$ cat config.mk
export PLATFORM = asap7
export DESIGN_NAME = rand_interval_timer
export DESIGN_NICKNAME = d
export VERILOG_FILES = /design/src/rtl/rit_pkg.sv /design/src/rtl/rit_lfsr.sv /design/src/rtl/rand_interval_timer.sv
export SDC_FILE = /design/constraint.sdc
export NUM_CORES = 1
export LEC_CHECK = 0
export ABC_AREA = 1
export BUFFER_PORTS_ARGS = -buffer_cell BUFx2_ASAP7_75t_R
export CAP_MARGIN = 10
export CELL_PAD_IN_SITES_DETAIL_PLACEMENT = 1
export CELL_PAD_IN_SITES_GLOBAL_PLACEMENT = 2
export CORE_UTILIZATION = 38
export CORNER = BC
export CTS_CLUSTER_SIZE = 40
export DETAILED_ROUTE_END_ITERATION = 10
export MAX_ROUTING_LAYER = M5
export PLACE_DENSITY = 0.95
export RECOVER_POWER = 25
export SYNTH_ARGS = -nofsm -noshare
export SYNTH_HDL_FRONTEND = slang
export SYNTH_SLANG_ARGS = --single-unit
$ cat constraint.sdc
# times in ps, capacitances in fF
create_clock -name clk -period 460 [get_ports clk]
set_input_delay 138 -clock clk [delete_from_list [all_inputs] [get_ports clk]]
set_output_delay 138 -clock clk [all_outputs]
set_load 0.5 [all_outputs]
$ cat src/rtl/rit_pkg.sv
// rit_pkg: shared types and constants for rand_interval_timer.
// FSM states, mode bit positions and LFSR tap selection.
package rit_pkg;

    typedef enum logic [1:0] {
        IDLE = 2'd0,
        LOAD = 2'd1,
        RUN  = 2'd2
    } state_t;

    localparam int MODE_PERIODIC_BIT = 0;
    localparam int MODE_RANDOM_BIT   = 1;

    localparam logic [31:0] TAPS_8  = 32'h0000_00B8;
    localparam logic [31:0] TAPS_16 = 32'h0000_B400;
    localparam logic [31:0] TAPS_32 = 32'h8020_0003;

    // Maximal-length Fibonacci taps for the supported LFSR widths.
    function automatic logic [31:0] lfsr_taps(input int w);
        logic [31:0] t;
        case (w)
            8:       t = TAPS_8;
            32:      t = TAPS_32;
            default: t = TAPS_16;
        endcase
        return t;
    endfunction

endpackage

$ cat src/rtl/rit_lfsr.sv
// rit_lfsr: Fibonacci LFSR with seed load and zero-lock guard.
// A load always beats a step in the same cycle.
module rit_lfsr
    import rit_pkg::*;
#(
    parameter int LFSR_W = 16
) (
    input  logic              clk,
    input  logic              rst,
    input  logic              step,
    input  logic              load,
    input  logic [LFSR_W-1:0] seed,
    output logic [LFSR_W-1:0] value
);

    localparam logic [LFSR_W-1:0] TAPS = LFSR_W'(lfsr_taps(LFSR_W));

    logic [LFSR_W-1:0] r_lfsr;
    logic              w_fb;
    logic [LFSR_W-1:0] w_seed;

    assign w_fb   = ^(r_lfsr & TAPS);
    assign w_seed = (seed == '0) ? LFSR_W'(1) : seed;

    // Shift register: reset to 1, seed load, or one Fibonacci step.
    always_ff @(posedge clk or posedge rst) begin
        if (rst) begin
            r_lfsr <= LFSR_W'(1);
        end else if (load) begin
            r_lfsr <= w_seed;
        end else if (step) begin
            r_lfsr <= {r_lfsr[LFSR_W-2:0], w_fb};
        end
    end

    assign value = r_lfsr;

endmodule

$ cat src/rtl/rand_interval_timer.sv
// rand_interval_timer: prescaled one-shot/periodic timer with LFSR-randomised interval.
// Optional reaction-time capture port set enabled by defining RIT_CAPTURE_EN.
module rand_interval_timer
    import rit_pkg::*;
#(
    parameter int WIDTH      = 32,
    parameter int LFSR_W     = 16,
    parameter int PRESCALE_W = 16
) (
    input  logic                  clk,
    input  logic                  rst,
    input  logic                  start,
    input  logic                  stop,
    input  logic [1:0]            mode,
    input  logic [PRESCALE_W-1:0] prescale,
    input  logic [WIDTH-1:0]      base,
    input  logic [WIDTH-1:0]      rand_mask,
    input  logic [LFSR_W-1:0]     seed,
    input  logic                  seed_load,
`ifdef RIT_CAPTURE_EN
    input  logic                  capture,
    output logic [WIDTH-1:0]      capture_val,
    output logic                  capture_valid,
`endif
    output logic                  busy,
    output logic                  expire,
    output logic [WIDTH-1:0]      count,
    output logic [WIDTH-1:0]      interval
);

    state_t                r_state;
    state_t                w_next;
    logic [PRESCALE_W-1:0] r_presc;
    logic [WIDTH-1:0]      r_count;
    logic [WIDTH-1:0]      r_interval;
    logic                  r_expire;
    logic                  r_periodic;

    logic [LFSR_W-1:0]     w_lfsr;
    logic [WIDTH-1:0]      w_lfsr_ext;
    logic [WIDTH-1:0]      w_rand;
    logic [WIDTH:0]        w_sum;
    logic [WIDTH-1:0]      w_load_val;
    logic [WIDTH-1:0]      w_count_inc;
    logic                  w_tick;
    logic                  w_done;
    logic                  w_do_load;
    logic                  w_run;
    logic                  w_step;
    logic                  w_cap;

    rit_lfsr #(
        .LFSR_W(LFSR_W)
    ) u_lfsr (
        .clk  (clk),
        .rst  (rst),
        .step (w_step),
        .load (seed_load),
        .seed (seed),
        .value(w_lfsr)
    );

    // Zero-extend (or truncate) the LFSR value to the interval width.
    always_comb begin
        w_lfsr_ext = '0;
        for (int i = 0; i < WIDTH && i < LFSR_W; i++) begin
            w_lfsr_ext[i] = w_lfsr[i];
        end
    end

    assign w_rand = mode[MODE_RANDOM_BIT] ? (w_lfsr_ext & rand_mask) : '0;
    assign w_sum  = {1'b0, base} + {1'b0, w_rand};

    // Saturate the interval sum and never allow a zero-length interval.
    always_comb begin
        w_load_val = w_sum[WIDTH-1:0];
        if (w_sum[WIDTH]) begin
            w_load_val = '1;
        end else if (w_sum[WIDTH-1:0] == '0) begin
            w_load_val = WIDTH'(1);
        end
    end

`ifdef RIT_CAPTURE_EN
    assign w_cap = capture && (r_state == RUN) && !stop;
`else
    assign w_cap = 1'b0;
`endif

    assign w_tick      = (r_state == RUN) && (r_presc == prescale);
    assign w_count_inc = r_count + WIDTH'(1);
    assign w_done      = w_tick && (w_count_inc == r_interval);
    assign w_do_load   = (r_state == LOAD) && !stop;
    assign w_run       = (r_state == RUN) && !stop && !w_cap;
    assign w_step      = w_do_load && mode[MODE_RANDOM_BIT];

    // State register.
    always_ff @(posedge clk or posedge rst) begin
        if (rst) begin
            r_state <= IDLE;
        end else begin
            r_state <= w_next;
        end
    end

    // Next state: stop overrides everything, capture overrides expiry.
    always_comb begin
        w_next = r_state;
        if (stop) begin
            w_next = IDLE;
        end else begin
            case (r_state)
                IDLE: begin
                    if (start) begin
                        w_next = LOAD;
                    end
                end
                LOAD: w_next = RUN;
                RUN: begin
                    if (w_cap) begin
                        w_next = IDLE;
                    end else if (w_done) begin
                        w_next = r_periodic ? LOAD : IDLE;
                    end
                end
                default: w_next = IDLE;
            endcase
        end
    end

    // Interval latch, prescaler, tick counter and expire pulse.
    always_ff @(posedge clk or posedge rst) begin
        if (rst) begin
            r_presc    <= '0;
            r_count    <= '0;
            r_interval <= '0;
            r_expire   <= 1'b0;
            r_periodic <= 1'b0;
        end else begin
            r_expire <= 1'b0;
            if (w_do_load) begin
                r_interval <= w_load_val;
                r_count    <= '0;
                r_presc    <= '0;
                r_periodic <= mode[MODE_PERIODIC_BIT];
            end else if (w_run) begin
                if (w_tick) begin
                    r_presc  <= '0;
                    r_count  <= w_count_inc;
                    r_expire <= w_done;
                end else begin
                    r_presc <= r_presc + PRESCALE_W'(1);
                end
            end
        end
    end

`ifdef RIT_CAPTURE_EN
    logic [WIDTH-1:0] r_cap_val;
    logic             r_cap_valid;

    // Capture the elapsed count; valid clears when the next run loads.
    always_ff @(posedge clk or posedge rst) begin
        if (rst) begin
            r_cap_val   <= '0;
            r_cap_valid <= 1'b0;
        end else if (w_do_load) begin
            r_cap_valid <= 1'b0;
        end else if (w_cap) begin
            r_cap_val   <= r_count;
            r_cap_valid <= 1'b1;
        end
    end

    assign capture_val   = r_cap_val;
    assign capture_valid = r_cap_valid;
`endif

    assign busy     = (r_state != IDLE);
    assign expire   = r_expire;
    assign count    = r_count;
    assign interval = r_interval;

endmodule

# [Yosys cells after proc, flatten, opt, wreduce, memory -nomap -nowiden]
# Index checks and enable logic that the tools add are counted.
# Widths: inputs -> output; s select.
[word_totals] inputBits=103 output_inout_bits=66 ff_bits=100
[op_classes] mux=20 eq_ne=6 addsub=3 n_bitwise=1 n_reduce_logical=16
[ops] cell="$mux 32" n=6
[ops] cell="$mux 16" n=6
[ops] cell="$add 32x32->33" n=1
[ops] cell="$add 32x1->32 const B" n=1
[ops] cell="$and 16x32->32" n=1
[ops] cell="$eq 32x32->1" n=1
[ops] cell="$logic_not 32->1" n=1
[ops] cell="$add 16x1->16 const B" n=1
[ops] cell="$eq 16x16->1" n=1
[ops] cell="$logic_not 16->1" n=1
[ops] cell="$reduce_xor 16->1" n=1
[ops] cell="$reduce_bool 2->1" n=4
[ops] cell="$mux 2" n=3
[ops] cell="$ne 3x3->1 const B" n=2
[ops] cell="$pmux 2 s3" n=1
[ops] cell="$logic_and 1x1->1" n=5
[ops] cell="$mux 1" n=4
[ops] cell="$reduce_and 2->1" n=2
[ops] cell="$eq 2x1->1 const B" n=1
[ops] cell="$eq 2x2->1 const B" n=1
[ops] cell="$logic_not 2->1" n=1
[ops] cell="$logic_not 1->1" n=1

# [Longest topological paths before layout]
# Gate-level depths: netlist of the first run.
[depth] word_depth=6 depth_mapped=19 mapped_depth_nobuf=17

# [By module]
# From an unflattened synthesis of the first run, not the netlist that was laid out.
[hier_totals] hier_cells=1061 hier_area_um2=133.874
[modules_own_cells] mod="rand_interval_timer" n_inst=1 area_each_um2=120.402 cells_each=964
[modules_own_cells] mod="rit_lfsr" n_inst=1 area_each_um2=13.472 cells_each=97

# [Least setup slack after synthesis of the first run]
# OpenSTA, ideal clock, no wires.
[synth_timing] path_kind="input to register" start="input mode[1]" end="register r_interval[0] (netlist: interval[0])" slack_ps=51.6 arrival_ps=402.4 cell_stages=17 path_buffers=2 path_cell_list="BUFx12f > BUFx12f > NAND2x1 > NOR2x1 > FAx1 > OAI21x1 > AOI21x1 > NOR2x1 > OAI21x1 > AOI21x1 > XOR2x1 > NAND3x1 > NOR2x1 > NAND3x1 > NOR2x1 > NAND2x1 > AOI21x1"
[synth_via] elab_chain_cells=5
[synth_rtl] item="start: declaration" line="rand_interval_timer.sv:14" source="input logic [1:0] mode,"
[synth_rtl] item="$mux 32 *" line="rand_interval_timer.sv:71" source="assign w_rand = mode[MODE_RANDOM_BIT] ? (w_lfsr_ext & rand_mask) : '0;"
[synth_rtl] item="$add 32x32->33 *" line="rand_interval_timer.sv:72" source="assign w_sum = {1'b0, base} + {1'b0, w_rand};"
[synth_rtl] item="$logic_not 32->1" line="rand_interval_timer.sv:79" source="end else if (w_sum[WIDTH-1:0] == '0) begin"
[synth_rtl] item="$mux 32" line="rand_interval_timer.sv:79"
[synth_rtl] item="$mux 32 *" line="rand_interval_timer.sv:77" source="if (w_sum[WIDTH]) begin"
[synth_rtl] item="end signal: assignment" line="rand_interval_timer.sv:142" source="r_interval <= w_load_val;"
[synth_rtl] item="end: declaration" line="rand_interval_timer.sv:35" source="logic [WIDTH-1:0] r_interval;"
# Mark *: on every way between the ends. The rest lies on a longest branch, timed or not.
# A chain may end at the register's enable or synchronous reset.

# [Worst setup path in the final report of the first run]
# Ends and elaborated chain as after synthesis.

==> results_dict.tcl, run 1 <==
set metrics [dict create \
    min_path_type "flip-flop to flip-flop" \
    synthCells 1120 \
    synth-seq-area-share 0.2728 \
    die_h_um 21.12 \
    dp_slack_ps 12.00 \
    drc 0 \
    wirelength_mm 3.249 \
    chipWidth_um 21.12 \
    dp_hpwl_mm 2.786 \
    p_leak_nw 86.31 \
    timing.final.crit_share 0.8570 \
    mappedNetlistArea_um2 138.9 \
    ys_ff_latch 100 \
    dieArea_um2 446.1 \
    ys.warnings.count 1 \
    cts_resized 0 \
    fin_crit_ps 394.2 \
    vias 10300 \
    gp_congestion 0.6141 \
    cts-buffers-inserted 9 \
    core_region_area_um2 360.3 \
    synthFlopType "DFFASRHQNx1" \
    final_nets 1461 \
    p_comb_frac 0.484 \
    fin_area_um2 158.6 \
    switching_power_uw 557.8 \
    layout.cells.most_common "INVx1" \
    hold_buffers 0 \
    pwr-share-clk 0.159 \
    antenna_cells 0 \
    p_int_uw 731.3 \
    fin_worst_skew_ps 5.397 \
    boundaryPins 169 \
    crit_arrival_ps 440 \
    grt_setup_unrepaired "no" \
    grt_pass1_vias 10040 \
    grt_overflow 0 \
    cts_tree "built" \
    port_buffers 152 \
    sequentialPowerShare 0.356 \
    cts_setup_buffers 0 \
    hold_violations 0 \
    syn2layout_area_growth_pct 14.17 \
    critPathRequiredTime_ps 506 \
    grt_pass1_wl_mm 5.127 \
    final_cell_mix "INVx1 (194), NAND2x1 (159), BUFx2 (154)" \
    post_drt_wl_per_cell_um 2.163 \
    m2_length_mm 1.309 \
    clkLatencyLatePin_ps 54 \
    clk_pin_slew_ps 23 \
    slew_violations 0 \
    tns_ps 0 \
    worst_slack_ps 65.80 \
    clockBufferDepth 2 \
    antenna_left 0 \
    initialDrtViolationCount 194 \
    worst-path-max-fanout 5 \
    max_slew_margin 0.4635 \
    yosys.cell_types.count 38 \
    start_util 0.3857 \
    viasPerCell 6.856 \
    cts.sinks 100 \
    grt_start_max_net_pins 43 \
    route.m3.wl_mm 1.642 \
    dpl_cell_area_um2 156.5 \
    startpoint_type "primary input" \
    num_rows 70 \
    wl_m4_um 193 \
    cts-root-buf "BUFx4" \
    reg2reg_slack_ps 88 \
    ir_drop_uv 2335 \
    p_sw_frac 0.4327 \
    async_flop_share 1.000 \
    total_power_mw 1.289 \
    worstMarginPinSlew_ps 171.7 \
    synth.avg_cell_area_um2 0.1241 \
    maxCapViolCount 0 \
    htreeDepth 3 \
    power_density_mw_per_mm2 8127 \
    firstDrtPassIters 4 \
    grt_usage 0.1153 \
    endpoint_kind "flip-flop" \
    layout-drive-gt1-share 0.2628 \
    setup_violations 0 \
    status "finished clean" \
    max_freq_mhz 2537 \
    routed.top_layer "M5" \
    worstSetupPathType "primary input to flip-flop" \
]
## final cells by class
class	instances	area [µm²]
well taps	140	4.082
multi-input cells	783	89.08
repair buffers	165	12.25
fillers	2435	201.6
flip-flops and latches	100	37.91
inverters	198	8.719
tie cells	100	4.374
clock inverters	6	1.064
clock buffers	10	1.152
## final timing paths
| check | cells past startpoint | to | startpoint |
|---|---|---|---|
| setup / recovery | 17 | interval[0] | mode[1] |
| hold / removal | 1 | interval[6] | interval[6] |
| setup reg to reg | 13 | r_state[1] | count[0] |
| hold reg to reg | 1 | interval[6] | interval[6] |
| max in group asynchronous | 3 | count[30] | rst |
| min in group asynchronous | 2 | count[2] | rst |
## through the flow
stage               hold slack [ps]    util  cells
global placement              39.92  0.4343   1486
global route                  41.93  0.4403   1502
CTS                           40.37  0.4404   1502
finish                        40.57  0.4403   1502
floorplan                     38.32       -   1219
detailed placement            40.01  0.4343   1486
## critical path, stage by stage
cell and delay, ps:
BUFx2 15, BUFx3 19, NAND2x1 21, NOR2x1 19
FAx1 30, OAI21x1 11, AOI21x1 17, NOR2x1 20
OAI21x1 20, AOI21x1 24, XOR2x1 27, NAND3x1 17
NOR2x1 12, NAND3x1 11, NOR2x1 10, NAND2x1 14
AOI21x1 8
## cell usage after synthesis (9+ instances only)
library cell	count	area share
AND3x1	32	0.020
AO21x1	37	0.023
NAND2x2	9	0.0094
OA21x2	11	0.0081
AO32x1	34	0.029
OA211x2	17	0.014
NOR3x1	30	0.035
INVx1	194	0.061
OAI21x1	64	0.054
OA22x2	10	0.010
AOI22x1	20	0.021
NOR2x1	108	0.068
AND2x2	24	0.015
BUFx2	35	0.018
DFFASRHQNx1	100	0.27
AOI21x1	57	0.048
NAND3x1	35	0.040
XOR2x2	80	0.092
NAND2x1	159	0.10
## layer usage
layer / up-vias / track usage
M6: 0 / -
M2: 5727 / 0.2051
M1: 4034 / -
M4: 96 / 0.01394
M7: - / -
M5: 0 / 0.02482
M3: 440 / 0.1856
## registers in the layout (all words and copies together) (netlist names)
signal,count
expire,1
r_presc,16
count,32
interval,32
r_state,2
u_lfsr.value,16
r_periodic,1
## power by group through the flow
stage                     Combinational [mW]  Sequential, mW  Clock [mW]
final                                  0.624           0.459       0.206
after global routing                   0.657           0.466       0.218
after CTS                              0.631           0.459       0.209
after detailed placement               0.630           0.468           0
after global placement                 0.623           0.466           0
after floorplan                        0.516           0.438           0
## cells by family (layout without fill, tap and decap cells)
family                     after synthesis  after routing  share of synthesized area
adders and majority gates                1              1                   0.001469
and+or+nand+nor                        438            438                     0.3251
AOI/OAI and AO/OA                      256            256                     0.2129
buffers and inverters                  236            379                    0.08573
DFF                                    100            100                     0.2728
other                                    1            100                  0.0003148
xor gates and xnor gates                88             88                     0.1017
Power figures use the tool's default switching activity.
==> run 2: changes to the inputs <==
--- a/config.mk
+++ b/config.mk
@@ -17,6 +17,9 @@
 export MAX_ROUTING_LAYER = M5
 export PLACE_DENSITY = 0.95
 export RECOVER_POWER = 25
+export REMOVE_ABC_BUFFERS = 1
 export SYNTH_ARGS = -nofsm -noshare
 export SYNTH_HDL_FRONTEND = slang
+export SYNTH_HIERARCHICAL = 1
+export SYNTH_MINIMUM_KEEP_SIZE = 0
 export SYNTH_SLANG_ARGS = --single-unit
==> run 2 against run 1 <==
Register-to-register slack better by 42 ps. Final cell count down 3.3%. Wire length down 5.3%. Critical path depth down 2.
==> results_dict.tcl, run 2 <==
set metrics [dict create \
    status "finished clean" \
    cts_tree "built" \
    die_h_um 20.77 \
    synth_commonest_cells "INVx1 (198), NOR2x1 (132), NAND2x1 (123)" \
    ys_ff_latch 100 \
    core_region_area_um2 349.1 \
    critPathRequiredTime_ps 497 \
    grt_pass1_wl_mm 4.852 \
    max_slew_margin 0.2200 \
    cts_setup_buffers 0 \
    endpoint_kind "flip-flop" \
    fin_crit_ps 391.0 \
    slew_violations 0 \
    fin_worst_skew_ps 4.598 \
    async_flop_share 1.000 \
    antenna_cells 0 \
    cts-buffers-inserted 9 \
    hold_path_depth 1 \
    syn2layout_area_growth_pct 14.87 \
    seq_area_um2 37.91 \
    cts-root-buf "BUFx4" \
    wirelength_mm 3.078 \
    clk_pin_slew_ps 24 \
    num-fill-cells 2366 \
    grt_overflow 0 \
    worst_slack_ps 69.03 \
    htreeDepth 3 \
    synth_largest_type_area_fraction 0.2832 \
    worstMarginPinSlew_ps 249.6 \
    grt_start_max_net_pins 47 \
    setup_violations 0 \
    synth_area_leaders "DFFASRHQNx1 (28%), XOR2x2 (10%), NOR2x1 (8.6%), NAND2x1 (8.0%), INVx1 (6.5%)" \
    cts_resized 0 \
    clockBufferDepth 2 \
    layout-drive-gt1-share 0.2839 \
    yosys.cell_types.count 44 \
    initialDrtViolationCount 167 \
    cts.sinks 100 \
    final_cell_mix "INVx1 (198), BUFx2 (156), NOR2x1 (132)" \
    max_freq_mhz 2558 \
    layout.cells.most_common "INVx1" \
    clkLatencyLatePin_ps 52 \
    ir_drop_uv 2079 \
    final_nets 1413 \
    synth-seq-area-share 0.2832 \
    crit_arrival_ps 428 \
    synthFlopType "DFFASRHQNx1" \
    yosysMostFrequentCell "INVx1" \
    worst_r2r_path_depth 15 \
    dieArea_um2 431.4 \
    chipWidth_um 20.77 \
    reg2reg_slack_ps 130 \
    dp_hpwl_mm 2.621 \
    worstSetupPathType "primary input to flip-flop" \
    synthCells 1061 \
    grt_setup_unrepaired "no" \
    mappedNetlistArea_um2 133.9 \
    gp_congestion 0.6122 \
    worst-path-max-fanout 12 \
    vias 9915 \
    ys.warnings.count 33 \
    viasPerCell 6.829 \
    min_path_type "flip-flop to flip-flop" \
    boundaryPins 169 \
    port_buffers 152 \
    synth.avg_cell_area_um2 0.1262 \
    startpoint_type "primary input" \
    hold_violations 0 \
    post_drt_wl_per_cell_um 2.120 \
    dp_slack_ps 17.99 \
    antenna_left 0 \
    firstDrtPassIters 5 \
    maxCapViolCount 0 \
    hold_buffers 0 \
    postLayoutCoreUtil 0.4405 \
    multi_input_area_um2 84.72 \
    timing.final.crit_share 0.8499 \
    power_density_mw_per_mm2 7817 \
    yosys.area.top_type "DFFASRHQNx1" \
    grt_usage 0.1140 \
    p_leak_nw 83.04 \
    grt_pass1_vias 9576 \
    start_util 0.3835 \
    drc 0 \
    num_rows 69 \
]
==> run 2: worst max-delay path: stages <==
cell     delay [ps]
BUFx2            26
BUFx6f           25
AND3x4           25
XOR2x2           30
NAND2x1          12
NOR2x1           14
INVx1             9
OAI21x1          19
INVx2            13
AOI21x1          13
AND3x1           23
NOR2x1           13
BUFx3            28
AND2x2           23
AOI21x1           7
==> run 2: cells by family (layout without fill, tap and decap cells) <==
family	Yosys count	after routing	synth area share
XOR/XNOR	112	112	0.1347
adder cells (fa/ha/maj)	2	2	0.002505
flip-flops	100	100	0.2832
buffers and inverters	226	381	0.08332
AND/OR/NAND/NOR	407	407	0.3061
AO/OA/AOI/OAI	212	212	0.1895
other	2	100	0.0006535
==> run 2: power by group <==
group          total (mW)  leakage [nW]  switching (mW)  internal [mW]
combinational       0.573          70.6           0.288          0.285
sequential          0.430          11.1          0.0680          0.362
clock               0.199          1.34           0.117         0.0828
total                1.20          83.0           0.473          0.729
==> run 2: per-stage QoR <==
stage               setup TNS [ps]  instances  area, µm²  power (mW)  hold WS [ps]
floorplan                   -33.34       1137      136.1      0.8657         38.31
global placement                 0       1436      152.1       1.007         39.86
detailed placement               0       1436      152.1       1.015         40.01
CTS                              0       1452      153.9       1.209         40.20
global route                     0       1452      153.8       1.249         41.09
finish                           0       1452      153.8       1.202         40.21
==> run 2: final timing paths <==
kind	startpoint	to
hold reg to reg	interval[12]	interval[12]
hold / removal	interval[12]	interval[12]
setup / recovery	mode[1]	interval[0]
min in group asynchronous	rst	u_lfsr/value[3]
setup reg to reg	count[0]	r_state[0]
max in group asynchronous	rst	r_presc[6]
==> run 2: area by class of cell <==
type                    count  area share
multi-input cells         733      0.5510
flip-flops and latches    100      0.2465
repair buffers            161     0.07746
inverters                 204     0.05916
tie cells                 100     0.02844
well taps                 138     0.02617
clock buffers              14     0.01005
clock inverters             2    0.001233
==> run 2: metal layers <==
layer / vias to the layer above / share of wire / GRT usage / wire (µm)
M6: 0 / 0 / - / 0
M3: 459 / 0.50 / 0.1815 / 1534
M7: - / 0 / - / 0
M2: 5526 / 0.40 / 0.2023 / 1240
M5: 0 / 0.036 / 0.02586 / 111
M4: 108 / 0.062 / 0.01552 / 192
M1: 3822 / - / - / -
